### config.mk
export PLATFORM = asap7
export DESIGN_NAME = vector_mac
export DESIGN_NICKNAME = d
export VERILOG_FILES = /design/src/rtl/vector_mac.sv
export SDC_FILE = /design/constraint.sdc
export NUM_CORES = 2
export LEC_CHECK = 0
export ABC_CLOCK_PERIOD_IN_PS = 1260
export BUFFER_PORTS_ARGS = -buffer_cell BUFx2_ASAP7_75t_R
export CAP_MARGIN = 20
export CORE_MARGIN = 2
export CORE_UTILIZATION = 45
export CORNER = TC
export DETAILED_ROUTE_END_ITERATION = 10
export PLACE_DENSITY = 0.62
export SYNTH_ARGS = -nofsm -noshare
export SYNTH_HDL_FRONTEND = slang
export SYNTH_SLANG_ARGS = --single-unit
### constraint.sdc
# times in ps, capacitances in fF
create_clock -name iClk -period 1260 [get_ports iClk]
set_input_delay 126 -clock iClk [delete_from_list [all_inputs] [get_ports iClk]]
set_output_delay 126 -clock iClk [all_outputs]
set_load 2 [all_outputs]
### src/rtl/vector_mac.sv
// vector_mac: multi-lane signed multiply-accumulator with grouped results.
//
// Each accepted beat multiplies LANES signed operand pairs, sums the products
// and adds that sum into a wide accumulator. A beat flagged iLast closes the
// group; the converted result (saturating or wrapping, chosen per group) is
// held on oRes with a valid/acknowledge handshake.
//
// Ports:
//   iClk      clock, rising edge
//   iRst      synchronous active-high reset
//   iValid    beat present on iA/iB
//   iA, iB    packed signed operands, lane k at [k*INPUT_LENGTH +: INPUT_LENGTH]
//   iLast     beat closes the current group (qualified by iValid)
//   iSat      conversion mode for the group, sampled with the last beat
//   iAck      consumer takes oRes this cycle
//   oReady    beat accepted when iValid && oReady
//   oRes      converted group result
//   oValid    oRes holds an unacknowledged result
//   oOverflow group sum was outside the signed OUTPUT_LENGTH range
module vector_mac #(
  parameter int INPUT_LENGTH  = 16,
  parameter int LANES         = 4,
  parameter int ACC_LENGTH    = 40,
  parameter int OUTPUT_LENGTH = 32
) (
  input  logic                            iClk,
  input  logic                            iRst,
  input  logic                            iValid,
  input  logic [LANES*INPUT_LENGTH-1:0]   iA,
  input  logic [LANES*INPUT_LENGTH-1:0]   iB,
  input  logic                            iLast,
  input  logic                            iSat,
  input  logic                            iAck,
  output logic                            oReady,
  output logic [OUTPUT_LENGTH-1:0]        oRes,
  output logic                            oValid,
  output logic                            oOverflow
);

  localparam int PW = 2 * INPUT_LENGTH;

  localparam logic [OUTPUT_LENGTH-1:0] RES_MAX = {1'b0, {(OUTPUT_LENGTH-1){1'b1}}};
  localparam logic [OUTPUT_LENGTH-1:0] RES_MIN = {1'b1, {(OUTPUT_LENGTH-1){1'b0}}};

  // Stage 1: full-precision lane products
  logic signed [PW-1:0]         prod_d [LANES];
  logic signed [PW-1:0]         prod_q [LANES];
  logic                         v1_q, last1_q, sat1_q;

  // Stage 2: lane sum at accumulator width
  logic [ACC_LENGTH-1:0]        sum2_d, sum2_q;
  logic                         v2_q, last2_q, sat2_q;

  // Stage 3: accumulator and held result
  logic [ACC_LENGTH-1:0]        acc_q;
  logic [ACC_LENGTH-1:0]        t_d;
  logic                         in_range_d;
  logic [OUTPUT_LENGTH-1:0]     conv_d;
  logic [OUTPUT_LENGTH-1:0]     res_q;
  logic                         valid_q, ovf_q;

  logic                         en;

  // The whole pipeline freezes while a result waits unacknowledged.
  assign en     = !(valid_q && !iAck);
  assign oReady = en;

  assign oRes      = res_q;
  assign oValid    = valid_q;
  assign oOverflow = ovf_q;

  always_comb begin
    for (int unsigned k = 0; k < LANES; k++) begin
      // Sign-extend both operands to PW first so the product keeps full precision.
      prod_d[k] = PW'($signed(iA[k*INPUT_LENGTH +: INPUT_LENGTH]))
                * PW'($signed(iB[k*INPUT_LENGTH +: INPUT_LENGTH]));
    end
  end

  always_comb begin
    sum2_d = '0;
    for (int unsigned k = 0; k < LANES; k++) begin
      sum2_d = sum2_d + ACC_LENGTH'(prod_q[k]);
    end
  end

  always_comb begin
    t_d = acc_q + sum2_q;
    // t fits the signed output range iff all bits from the output sign bit upward agree.
    in_range_d = (t_d[ACC_LENGTH-1:OUTPUT_LENGTH-1] == '0)
              || (t_d[ACC_LENGTH-1:OUTPUT_LENGTH-1] == '1);
    conv_d = t_d[OUTPUT_LENGTH-1:0];
    if (!in_range_d && sat2_q) begin
      conv_d = t_d[ACC_LENGTH-1] ? RES_MIN : RES_MAX;
    end
  end

  always_ff @(posedge iClk) begin
    if (iRst) begin
      for (int unsigned k = 0; k < LANES; k++) begin
        prod_q[k] <= '0;
      end
      v1_q    <= 1'b0;
      last1_q <= 1'b0;
      sat1_q  <= 1'b0;
      sum2_q  <= '0;
      v2_q    <= 1'b0;
      last2_q <= 1'b0;
      sat2_q  <= 1'b0;
      acc_q   <= '0;
      res_q   <= '0;
      valid_q <= 1'b0;
      ovf_q   <= 1'b0;
    end else begin
      if (en) begin
        for (int unsigned k = 0; k < LANES; k++) begin
          prod_q[k] <= prod_d[k];
        end
        v1_q    <= iValid;
        last1_q <= iLast;
        sat1_q  <= iSat;

        sum2_q  <= sum2_d;
        v2_q    <= v1_q;
        last2_q <= last1_q;
        sat2_q  <= sat1_q;

        if (v2_q) begin
          if (last2_q) begin
            acc_q <= '0;
            res_q <= conv_d;
            ovf_q <= !in_range_d;
          end else begin
            acc_q <= t_d;
          end
        end
      end

      // A new result landing wins over an acknowledge on the same edge.
      if (en && v2_q && last2_q) begin
        valid_q <= 1'b1;
      end else if (iAck) begin
        valid_q <= 1'b0;
      end
    end
  end

endmodule

### asap7_excerpts/config.mk
# Some lines of asap7/config.mk
# A value set with ?= is a default, which the design's own settings replace.
export DONT_USE_CELLS          = *x1p*_ASAP7* *xp*_ASAP7*
export DONT_USE_CELLS          += SDF* ICG*
export PLACE_DENSITY ?= 0.60
export MIN_ROUTING_LAYER       ?= M2
export MIN_CLK_ROUTING_LAYER   ?= M4
export MAX_ROUTING_LAYER       ?= M7
### asap7_excerpts/tech.lef
# Some lines of asap7/lef/asap7_tech_1x_201209.lef
LAYER M1
  TYPE ROUTING ;
  DIRECTION VERTICAL ;
  PITCH 0.036 ;
  WIDTH 0.018 ;
END M1
LAYER M2
  TYPE ROUTING ;
  DIRECTION HORIZONTAL ;
  WIDTH 0.018 ;
  PITCH 0.045 0.036 ;
END M2
LAYER M3
  TYPE ROUTING ;
  DIRECTION VERTICAL ;
  PITCH 0.036 ;
  WIDTH 0.018 ;
END M3
LAYER M4
  TYPE ROUTING ;
  DIRECTION HORIZONTAL ;
  PITCH 0.048 ;
  WIDTH 0.024 ;
END M4
LAYER M5
  TYPE ROUTING ;
  DIRECTION VERTICAL ;
  PITCH 0.048 ;
  WIDTH 0.024 ;
END M5
LAYER M6
  TYPE ROUTING ;
  DIRECTION HORIZONTAL ;
  PITCH 0.064 ;
  WIDTH 0.032 ;
END M6
LAYER M7
  TYPE ROUTING ;
  DIRECTION VERTICAL ;
  PITCH 0.064 ;
  WIDTH 0.032 ;
  TYPE ROUTING ;
  DIRECTION VERTICAL ;
END M7
# Some lines of asap7/lef/asap7sc7p5t_28_R_1x_220121a.lef
SITE asap7sc7p5t
  CLASS CORE ;
  SIZE 0.054 BY 0.270 ;
END asap7sc7p5t
### asap7_excerpts/setRC.tcl
# Some lines of asap7/setRC.tcl
# Resistance in kohm and capacitance in fF, per um of wire. Final timing uses extracted values instead.
set_layer_rc -layer M2 -resistance 4.62311E-02 -capacitance 1.84542E-01
set_layer_rc -layer M3 -resistance 3.63251E-02 -capacitance 1.53955E-01
set_layer_rc -layer M4 -resistance 2.03083E-02 -capacitance 1.89434E-01
set_layer_rc -layer M5 -resistance 1.93005E-02 -capacitance 1.71593E-01
set_layer_rc -layer M6 -resistance 1.18619E-02 -capacitance 1.76146E-01
set_layer_rc -layer M7 -resistance 1.25311E-02 -capacitance 1.47030E-01
set_wire_rc -signal -resistance 3.23151E-02 -capacitance 1.73323E-01
set_wire_rc -clock -resistance 5.13971E-02 -capacitance 1.44549E-01
### asap7_excerpts/cells.lib
/* Excerpt of the cell library that the flow read, with its values unchanged. Cells: for some kinds
   of gate, the type with the most total area after synthesis. Some cells of the worst setup path
   after synthesis are included. Delay tables are given for some arcs of that path. Where several
   tables fit an arc's edges, the slowest sets its delay; tables that set no delay on this path are
   left out. The other tables are samples, cut to their first index points. All files have the units
   and conditions of the first. Everything else is left out. */
/* asap7/lib/NLDM/asap7sc7p5t_INVBUF_RVT_TT_nldm_220122.lib.gz */
library (asap7sc7p5t_INVBUF_RVT_TT_nldm_211120) {
  delay_model : table_lookup;
  capacitive_load_unit (1,ff);
  leakage_power_unit : "1pW";
  time_unit : "1ps";
  voltage_unit : "1V";
  nom_temperature : 25;
  nom_voltage : 0.7;
  operating_conditions (PVT_0P7V_25C) {
    process : 1;
    temperature : 25;
    voltage : 0.7;
  }
  lu_table_template (delay_template_7x7_x1) {
    variable_1 : input_net_transition;
    variable_2 : total_output_net_capacitance;
  }
  cell (BUFx2_ASAP7_75t_R) {
    area : 0.0729;
    pin (Y) {
      direction : output;
      function : "A";
      timing () {
        related_pin : "A";
        timing_sense : positive_unate;
        timing_type : combinational;
        cell_rise (delay_template_7x7_x1) {
          index_1 ("5, 10, 20, 40, 80, 160, 320");
          index_2 ("1.44, 2.88, 5.76, 11.52, 23.04, 46.08, 92.16");
          values ( \
            "17.1391, 20.4947, 26.5415, 38.1179, 60.9729, 106.576, 197.685", \
            "18.9382, 22.2233, 28.3809, 39.8884, 62.7182, 108.327, 199.436", \
            "22.2077, 25.515, 31.5351, 43.0399, 65.9169, 111.526, 202.637", \
            "27.6291, 31.04, 37.1229, 48.6769, 71.4952, 117.088, 208.215", \
            "34.9755, 38.488, 44.615, 56.2311, 79.1033, 124.755, 215.846", \
            "44.65, 48.4698, 54.6971, 66.3408, 89.2373, 135.164, 226.117", \
            "56.8816, 61.3067, 67.9985, 79.7046, 102.412, 148.057, 239.265" \
          );
        }
      }
    }
    pin (A) {
      direction : input;
      capacitance : 0.534279;
    }
  }
  cell (INVx1_ASAP7_75t_R) {
    area : 0.04374;
    leakage_power () {
      value : 51.1588;
    }
    pin (Y) {
      direction : output;
      function : "!A";
    }
    pin (A) {
      direction : input;
      capacitance : 0.619928;
    }
  }
}
/* asap7/lib/NLDM/asap7sc7p5t_SEQ_RVT_TT_nldm_220123.lib */
library (asap7sc7p5t_SEQ_RVT_TT_nldm_220123) {
  cell (DFFHQNx1_ASAP7_75t_R) {
    area : 0.2916;
    leakage_power () {
      value : 229.737;
    }
    pin (QN) {
      direction : output;
      function : "IQN";
    }
    pin (CLK) {
      direction : input;
      capacitance : 0.474736;
    }
    pin (D) {
      direction : input;
      capacitance : 0.558822;
    }
    ff (IQN,IQNN) {
      clocked_on : "CLK";
      next_state : "!D";
    }
  }
}
/* asap7/lib/NLDM/asap7sc7p5t_SIMPLE_RVT_TT_nldm_211120.lib.gz */
library (asap7sc7p5t_SIMPLE_RVT_TT_nldm_211120) {
  lu_table_template (delay_template_7x7_x1) {
    variable_1 : input_net_transition;
    variable_2 : total_output_net_capacitance;
  }
  power_lut_template (power_template_7x7_x1) {
    variable_1 : input_transition_time;
    variable_2 : total_output_net_capacitance;
  }
  cell (AND2x2_ASAP7_75t_R) {
    area : 0.08748;
    leakage_power () {
      value : 149.786;
    }
    pin (Y) {
      direction : output;
      function : "(A * B)";
      internal_power () {
        related_pin : "B";
        rise_power (power_template_7x7_x1) {
          index_1 ("5, 10");
          index_2 ("1.44, 2.88");
          values ( \
            "0.175097, 0.183024", \
            "0.171715, 0.179555" \
          );
        }
      }
    }
    pin (A) {
      direction : input;
      capacitance : 0.483326;
    }
    pin (B) {
      direction : input;
      capacitance : 0.526322;
    }
  }
  cell (AND3x1_ASAP7_75t_R) {
    area : 0.08748;
    pin (Y) {
      direction : output;
      function : "(A * B * C)";
      timing () {
        related_pin : "A";
        timing_sense : positive_unate;
        timing_type : combinational;
        cell_rise (delay_template_7x7_x1) {
          index_1 ("5, 10, 20, 40, 80, 160, 320");
          index_2 ("0.72, 1.44, 2.88, 5.76, 11.52, 23.04, 46.08");
          values ( \
            "21.9032, 25.6856, 32.1542, 43.9193, 66.7778, 112.209, 202.934", \
            "23.199, 27.0287, 33.423, 45.264, 68.1175, 113.545, 204.27", \
            "26.0651, 29.7847, 36.242, 48.0587, 70.9473, 116.391, 207.117", \
            "30.938, 34.7693, 41.3084, 53.1461, 75.9972, 121.454, 212.187", \
            "37.527, 41.366, 47.9587, 60.032, 83.1851, 128.678, 219.423", \
            "46.8281, 50.8046, 57.4809, 69.4922, 92.6312, 138.593, 229.408", \
            "59.5596, 63.9331, 70.9588, 83.0421, 106.127, 151.84, 243.007" \
          );
        }
      }
    }
    pin (A) {
      direction : input;
      capacitance : 0.589755;
    }
    pin (B) {
      direction : input;
      capacitance : 0.553015;
    }
    pin (C) {
      direction : input;
      capacitance : 0.55229;
    }
  }
  cell (FAx1_ASAP7_75t_R) {
    area : 0.20412;
    leakage_power () {
      value : 212.189;
    }
    pin (CON) {
      direction : output;
      function : "(!A * !B) + (!A * !CI) + (!B * !CI)";
      internal_power () {
        related_pin : "CI";
        when : "(!A * B)";
        rise_power (power_template_7x7_x1) {
          index_1 ("5, 10, 20");
          index_2 ("0.72, 1.44");
          values ( \
            "0.210659, 0.211477", \
            "0.209169, 0.209889", \
            "0.204622, 0.206806" \
          );
        }
      }
    }
    pin (SN) {
      direction : output;
      function : "(A * B * !CI) + (A * !B * CI) + (!A * B * CI) + (!A * !B * !CI)";
    }
    pin (A) {
      direction : input;
      capacitance : 1.82696;
    }
    pin (B) {
      direction : input;
      capacitance : 1.99671;
    }
    pin (CI) {
      direction : input;
      capacitance : 1.49446;
    }
  }
  cell (XOR2x2_ASAP7_75t_R) {
    area : 0.16038;
    pin (Y) {
      direction : output;
      function : "(A * !B) + (!A * B)";
      timing () {
        related_pin : "A";
        timing_sense : negative_unate;
        timing_type : combinational;
        when : "B";
        cell_rise (delay_template_7x7_x1) {
          index_1 ("5, 10, 20, 40, 80, 160, 320");
          index_2 ("1.44, 2.88, 5.76, 11.52, 23.04, 46.08, 92.16");
          values ( \
            "32.1664, 35.9781, 42.4961, 54.3811, 77.389, 123.055, 214.219", \
            "33.7981, 37.603, 44.1245, 56.008, 79.0165, 124.686, 215.851", \
            "37.0541, 40.8184, 47.3287, 59.2474, 82.2672, 127.932, 219.091", \
            "42.2355, 46.0374, 52.5525, 64.4496, 87.4534, 133.127, 224.293", \
            "49.7168, 53.4988, 60.0022, 71.8853, 94.9062, 140.581, 231.742", \
            "60.4818, 64.2792, 70.7983, 82.6947, 105.759, 151.316, 242.581", \
            "75.8531, 79.6903, 86.2592, 98.2232, 121.258, 166.924, 257.978" \
          );
        }
      }
    }
    pin (A) {
      direction : input;
      capacitance : 0.920837;
    }
    pin (B) {
      direction : input;
      capacitance : 0.972031;
    }
  }
}
Yosys cells after proc, flatten, opt, wreduce, memory -nomap -nowiden
Memories as Yosys holds them, arrays and structs flattened. Index checks and enable logic that the tools add are counted.

Flip-flop bits (word level): 120. Logic and storage cells: 52. Bits in writable memories: 128. Output and inout port bits: 35. Input bits: 134. Memories kept: 1.

Memories: prod_q (depth 4, width 32, read ports 4, clocked after Yosys merged registers in 0, wr ports 4, line 47) `logic signed [PW-1:0] prod_q [LANES];`.

Mux-type cells: 14. Reductions and logical operators: 12. Eq/ne operators: 1. $add $sub $neg: 4. Bitwise logic cells: 5. Multipliers: 4.

Operators with widths (count): $mux 32 (6); $mul 16x16->32 (4); $add 40x40->40 (1); $mux 40 (1); $add 34x32->35 (1); $add 33x32->34 (1); $add 32x32->33 (1); $eq 9x9->1 const B (1); $logic_not 9->1 (1); $mux 1 (7); $logic_and 1x1->1 (4); $or 1x1->1 (4); $logic_not 1->1 (3); $reduce_and 3->1 (1); $reduce_and 2->1 (1); $reduce_bool 2->1 (1); $logic_or 1x1->1 (1); $not 1->1 (1).

Logic depth before layout (Yosys ltp)
Word-level depth: 6. Depth in mapped cells: 32. Gate-level depth less buffers: 32.

Worst setup path after synthesis
No wires, ideal clock.

Path type: input-to-reg. Start: in iB[51]. End: mem prod_q[3][30] (netlist name). Setup time: 20.1 ps. Setup slack: 217.6 ps. Stages: 31. Required time: 1239.9 ps. Path buffers: 3. Arrival time: 1022.3 ps. Cell sequence: BUFx2 -> BUFx2 -> AND2x2 -> FAx1 -> XOR2x2 -> AND3x1 -> BUFx2 -> NOR2x1 -> XNOR2x2 -> XNOR2x2 -> FAx1 -> INVx1 -> FAx1 -> INVx1 -> FAx1 -> INVx1 -> FAx1 -> MAJx2 -> MAJx2 -> OA21x2 -> OA31x2 -> OA21x2 -> AO21x1 -> OA211x2 -> OA31x2 -> MAJx2 -> MAJx2 -> OA21x2 -> OA21x2 -> XNOR2x2 -> OAI22x1.

RTL lines: start: declaration (line 30) `input logic [LANES*INPUT_LENGTH-1:0] iB,`; end: declaration (line 47).

Cells and area after synthesis, for the excerpt's cell types
Cells by type: FAx1 (count 994, total area 202.895 µm²); AND2x2 (count 1029, total area 90.017 µm²); INVx1 (count 1785, total area 78.076 µm²); DFFHQNx1 (count 242, total area 70.567 µm²); XOR2x2 (count 290, total area 46.510 µm²); BUFx2 (count 297, total area 21.651 µm²); AND3x1 (count 108, total area 9.448 µm²); types not in the excerpt (37) (count 2068, total area 244.098 µm²); all cells (count 6813, total area 763.263 µm²).

Slew, load and delay along the worst setup path after synthesis
No wires, ideal clock.

Path type: input-to-reg. Arrival at the input port: 126.0 ps.

Arc by arc: BUFx2 (timing arc A to Y, transitions rise to rise, input slew 0.0 ps, fanout 8, output load 4.92 fF, cell delay 23.0 ps, arrival at the output 149.0 ps); BUFx2 (timing arc A to Y, transitions rise to rise, input slew 25.3 ps, fanout 10, output load 4.92 fF, cell delay 31.3 ps, arrival at the output 180.2 ps); AND2x2 (timing arc B to Y, transitions rise to rise, input slew 25.5 ps, fanout 1, output load 2.00 fF, cell delay 26.9 ps, arrival at the output 207.1 ps); FAx1 (timing arc B to SN, transitions rise to fall, input slew 14.5 ps, fanout 3, output load 2.75 fF, cell delay 78.0 ps, arrival at the output 285.1 ps); XOR2x2 (timing arc A to Y, transitions fall to rise, input slew 60.7 ps, fanout 2, output load 1.72 fF, cell delay 46.9 ps, arrival at the output 332.0 ps); AND3x1 (timing arc A to Y, transitions rise to rise, input slew 15.2 ps, fanout 1, output load 0.53 fF, cell delay 23.7 ps, arrival at the output 355.7 ps); BUFx2 (timing arc A to Y, transitions rise to rise, input slew 11.3 ps, fanout 4, output load 4.37 fF, cell delay 25.8 ps, arrival at the output 381.5 ps); NOR2x1 (timing arc A to Y, transitions rise to fall, input slew 23.0 ps, fanout 1, output load 0.84 fF, cell delay 14.8 ps, arrival at the output 396.3 ps); XNOR2x2 (timing arc B to Y, transitions fall to rise, input slew 14.5 ps, fanout 1, output load 0.94 fF, cell delay 29.9 ps, arrival at the output 426.3 ps); XNOR2x2 (timing arc B to Y, transitions rise to fall, input slew 10.5 ps, fanout 1, output load 1.83 fF, cell delay 36.7 ps, arrival at the output 463.0 ps); FAx1 (timing arc A to SN, transitions fall to fall, input slew 13.4 ps, fanout 1, output load 0.62 fF, cell delay 38.4 ps, arrival at the output 501.4 ps); INVx1 (timing arc A to Y, transitions fall to rise, input slew 24.2 ps, fanout 1, output load 2.00 fF, cell delay 18.8 ps, arrival at the output 520.2 ps); (+7 left out); OA21x2 (timing arc A1 to Y, transitions fall to fall, input slew 13.2 ps, fanout 2, output load 1.89 fF, cell delay 27.0 ps, arrival at the output 732.6 ps); OA31x2 (timing arc A2 to Y, transitions fall to fall, input slew 12.9 ps, fanout 2, output load 1.56 fF, cell delay 26.1 ps, arrival at the output 758.8 ps); OA21x2 (timing arc A1 to Y, transitions fall to fall, input slew 13.8 ps, fanout 3, output load 2.45 fF, cell delay 28.5 ps, arrival at the output 787.3 ps); AO21x1 (timing arc B to Y, transitions fall to fall, input slew 14.7 ps, fanout 2, output load 0.78 fF, cell delay 23.5 ps, arrival at the output 810.8 ps); OA211x2 (timing arc B to Y, transitions fall to fall, input slew 10.3 ps, fanout 1, output load 0.88 fF, cell delay 35.4 ps, arrival at the output 846.1 ps); OA31x2 (timing arc A1 to Y, transitions fall to fall, input slew 13.7 ps, fanout 2, output load 1.88 fF, cell delay 27.4 ps, arrival at the output 873.5 ps); MAJx2 (timing arc C to Y, transitions fall to fall, input slew 14.9 ps, fanout 1, output load 0.96 fF, cell delay 28.9 ps, arrival at the output 902.4 ps); MAJx2 (timing arc C to Y, transitions fall to fall, input slew 11.7 ps, fanout 2, output load 1.55 fF, cell delay 29.5 ps, arrival at the output 931.9 ps); OA21x2 (timing arc A2 to Y, transitions fall to fall, input slew 13.5 ps, fanout 2, output load 1.55 fF, cell delay 26.5 ps, arrival at the output 958.4 ps); OA21x2 (timing arc A2 to Y, transitions fall to fall, input slew 11.7 ps, fanout 1, output load 0.84 fF, cell delay 24.2 ps, arrival at the output 982.6 ps); XNOR2x2 (timing arc B to Y, transitions fall to fall, input slew 9.3 ps, fanout 1, output load 1.11 fF, cell delay 26.4 ps, arrival at the output 1009.0 ps); OAI22x1 (timing arc B2 to Y, transitions fall to rise, input slew 10.9 ps, fanout 1, output load 0.56 fF, cell delay 13.3 ps, arrival at the output 1022.3 ps).

Arrival time: 1022.3 ps. Required time: 1239.9 ps. Setup slack: 217.6 ps.

==> metrics.txt <==
kind of end point of the critical path flip-flop; syn nets 7941; Critical Path Slowest Stage Cell FAx1; Post-CTS Setup Bufs 0; fillers 8909; layout cell share with drive strength beyond 1 37.59%; GPL Wtd Cong 0.5833; Initial Util 45.56%; Via Count 49727; First-pass DRT Iterations 4; HPWL Detailed 12900 um; cell area after synthesis 763.3 um^2; Synth area leaders FAx1 27%, AND2x2 12%, INVx1 10%, DFFHQNx1 9.2%, XNOR2x2 8.4%; Slew headroom 23.39%; CP Data Required Time 1325 ps; Top delay family on crit path adder cells; Setup crit start kind flip-flop; cell taking the most area after synthesis FAx1; MaxCap Viol Count 0; Clock Skews 9.139 ps; fraction of the yosys area taken by sequential cells 9.245%; class of the worst hold path flip-flop to flip-flop; Worst Path Arrival 1095 ps; maximum operating frequency 0.9711 GHz; vias in the first global route 48508; Area Overhead vs Synth 0.8061%; area of the core 1675 um^2; pin count of the biggest net entering global routing 89; clock transition at the registers of the reported paths 18 ps; M3 WL post-DR 8046 um; main flop type after synthesis DFFHQNx1; Worst Tran Pin Value 245.2 ps; num rows 151; Fin Setup TNS 0 ps; residual DRC count 0; Cells after Synth 6813; Detailed Route Iter0 Violations 1059; wl on M2 5872 um; Die ar. 2042 um^2; R2R cell count 32; global-route wire length before repair 25130 um; Period Utilization, post-route 81.72%; #FFs+latches synth 242; slowest stage delay, CP 66 ps; worst-path maximum fanout 3; M4 wire length 1258 um; CTS Buf Count 14; WL/cell 2.186 um; CTS tree done; Setup violations, final 0; Setup CP Type flip-flop to flip-flop; die height 45.18 um; pre-CTS setup slack 171.7 ps; WHS 50.91 ps; worst hold stages 1; status complete, no violations; Ys Warns 1; CP Buf/Inv Count 4; fin. max-slew vios 0; Global Route Usage Sum 9.205%; # diodes 0; clk sinks 242; worst skew pair latency 85 ps; Overflow after GRT 0; DR vias/cell 7.024; CTS root buf BUFx8; fin nets 7822; Final ANT Viol Nets 0; RSZ-0062 raised after global routing false; # resized after CTS 0; PortBufs 168; H-tree depth 1; die width 45.18 um; Clock Path Buffers 3; fin worst setup slack 230.3 ps; overall routed net length 15480 um; syn avg cell area 0.1120 um^2; Unique masters post-synth 44; final hold violation count 0; Hold Buf Count CTS 0; Post-synth ARST share 0%; critical path depth 32; share of the synthesized area in the top cell type 26.58%; minimum clock period 1030 ps; most used cell, CP MAJx2; # IOs 169
==> cells by family after synthesis <==
family / count (synthesis) / share of synthesized area, %
simple gates: 1852 / 21.45
flops: 242 / 9.245
compound gates: 712 / 11.02
xor+xnor: 694 / 14.59
buf+inv: 2099 / 13.34
fa+ha+maj: 1214 / 30.36
==> sequential cells by signal, summed over array words and instances (netlist names) <==
signal,cells
acc_q,40
oOverflow,1
oValid,1
prod_q,128
sat1_q,1
oRes,32
last1_q,1
v1_q,1
v2_q,1
sat2_q,1
sum2_q,34
last2_q,1
==> Yosys cell counts, types with 2 or more instances <==
| library cell | n |
|---|---|
| NAND3x1 | 3 |
| OR5x1 | 3 |
| AO221x1 | 8 |
| AO32x1 | 11 |
| XOR2x2 | 290 |
| OAI22x1 | 127 |
| BUFx3 | 10 |
| NOR3x1 | 8 |
| OA22x2 | 7 |
| OR4x1 | 11 |
| OA222x2 | 7 |
| OA31x2 | 12 |
| AND2x2 | 1029 |
| OR2x2 | 115 |
| OR3x1 | 66 |
| OA211x2 | 96 |
| DFFHQNx1 | 242 |
| OA21x2 | 126 |
| AND4x1 | 35 |
| AND5x1 | 4 |
| AOI22x1 | 2 |
| NAND2x1 | 219 |
| XNOR2x2 | 401 |
| AOI21x1 | 78 |
| MAJx2 | 220 |
| INVx1 | 1785 |
| BUFx2 | 297 |
| AOI221x1 | 2 |
| AOI211x1 | 3 |
| FAx1 | 994 |
| AO211x2 | 7 |
| AO21x1 | 154 |
| NOR2x1 | 251 |
| AO22x1 | 8 |
| BUFx6f | 4 |
| OAI21x1 | 60 |
| BUFx12f | 2 |
| XNOR2x1 | 3 |
| AND3x1 | 108 |
==> routing by layer <==
| metal | GRT usage, % | part of all wire (%) |
|---|---|---|
| M7 | 0 | 0 |
| M6 | 0 | 0 |
| M5 | 0.9541 | 1.9 |
| M3 | 19.62 | 52 |
| M4 | 1.260 | 8.1 |
| M2 | 22.55 | 38 |
==> layout by cell type (no fill, tap or decap), types with 3 or more instances in the layout <==
cell type,netlist,final
AND4x1,35,35
FAx1,994,994
OR2x2,115,115
DFFHQNx1,242,242
INVx3,0,4
OAI21x1,60,60
OA31x2,12,12
AO21x1,154,154
OA222x2,7,7
BUFx3,10,8
AND2x2,1029,1029
BUFx16f,0,12
BUFx8,0,3
OA211x2,96,96
OR5x1,3,3
AO22x1,8,8
AO221x1,8,8
OA21x2,126,126
XNOR2x1,3,3
OAI22x1,127,127
MAJx2,220,220
NAND3x1,3,3
AO211x2,7,7
AND5x1,4,4
AOI211x1,3,3
AOI21x1,78,78
NOR2x1,251,251
XNOR2x2,401,401
NAND2x1,219,219
OA22x2,7,7
XOR2x2,290,290
INVx1,1785,1783
AND3x1,108,108
OR3x1,66,66
AO32x1,11,11
BUFx2,297,172
OR4x1,11,11
NOR3x1,8,8
==> area by class of cell <==
class                      instances  area (um^2)  area share [%]
tap                              378        11.02           1.433
clock buffer                      20        4.870          0.6329
timing repair buffer             179        13.68           1.777
inverter                        1785        78.11           10.15
multi-input combinational       4472        590.9           76.80
clock inverter                     4       0.2916         0.03790
sequential                       242        70.57           9.172
==> path summary, 6_finish.rpt <==
kind / slack, ps / from / end
worst max-delay path: 230 / prod_q[2][1]$_SDFFCE_PN0P_ / sum2_q[31]$_SDFFE_PP0N_
worst min-delay path: 51 / oRes[17]$_SDFFE_PP0P_ / oRes[17]$_SDFFE_PP0P_
worst max register to register: 230 / prod_q[2][1]$_SDFFCE_PN0P_ / sum2_q[31]$_SDFFE_PP0N_
worst min register to register: 51 / oRes[17]$_SDFFE_PP0P_ / oRes[17]$_SDFFE_PP0P_
==> per-stage QoR <==
stage | instances | cell area (um^2) | utilization, %
6_report | 7080 | 769.4 | 45.92
5_1_grt | 7080 | 769.4 | 45.92
4_1_cts | 7079 | 769.0 | 45.90
3_5_place_dp | 7055 | 763.8 | 45.59
3_3_place_gp | 7055 | 763.8 | 45.59
2_1_floorplan | 6813 | 763.3 | -
Power is left out: the tool's default activity adds up to more than one toggle a clock period on the data nets, which glitch-free logic cannot reach.
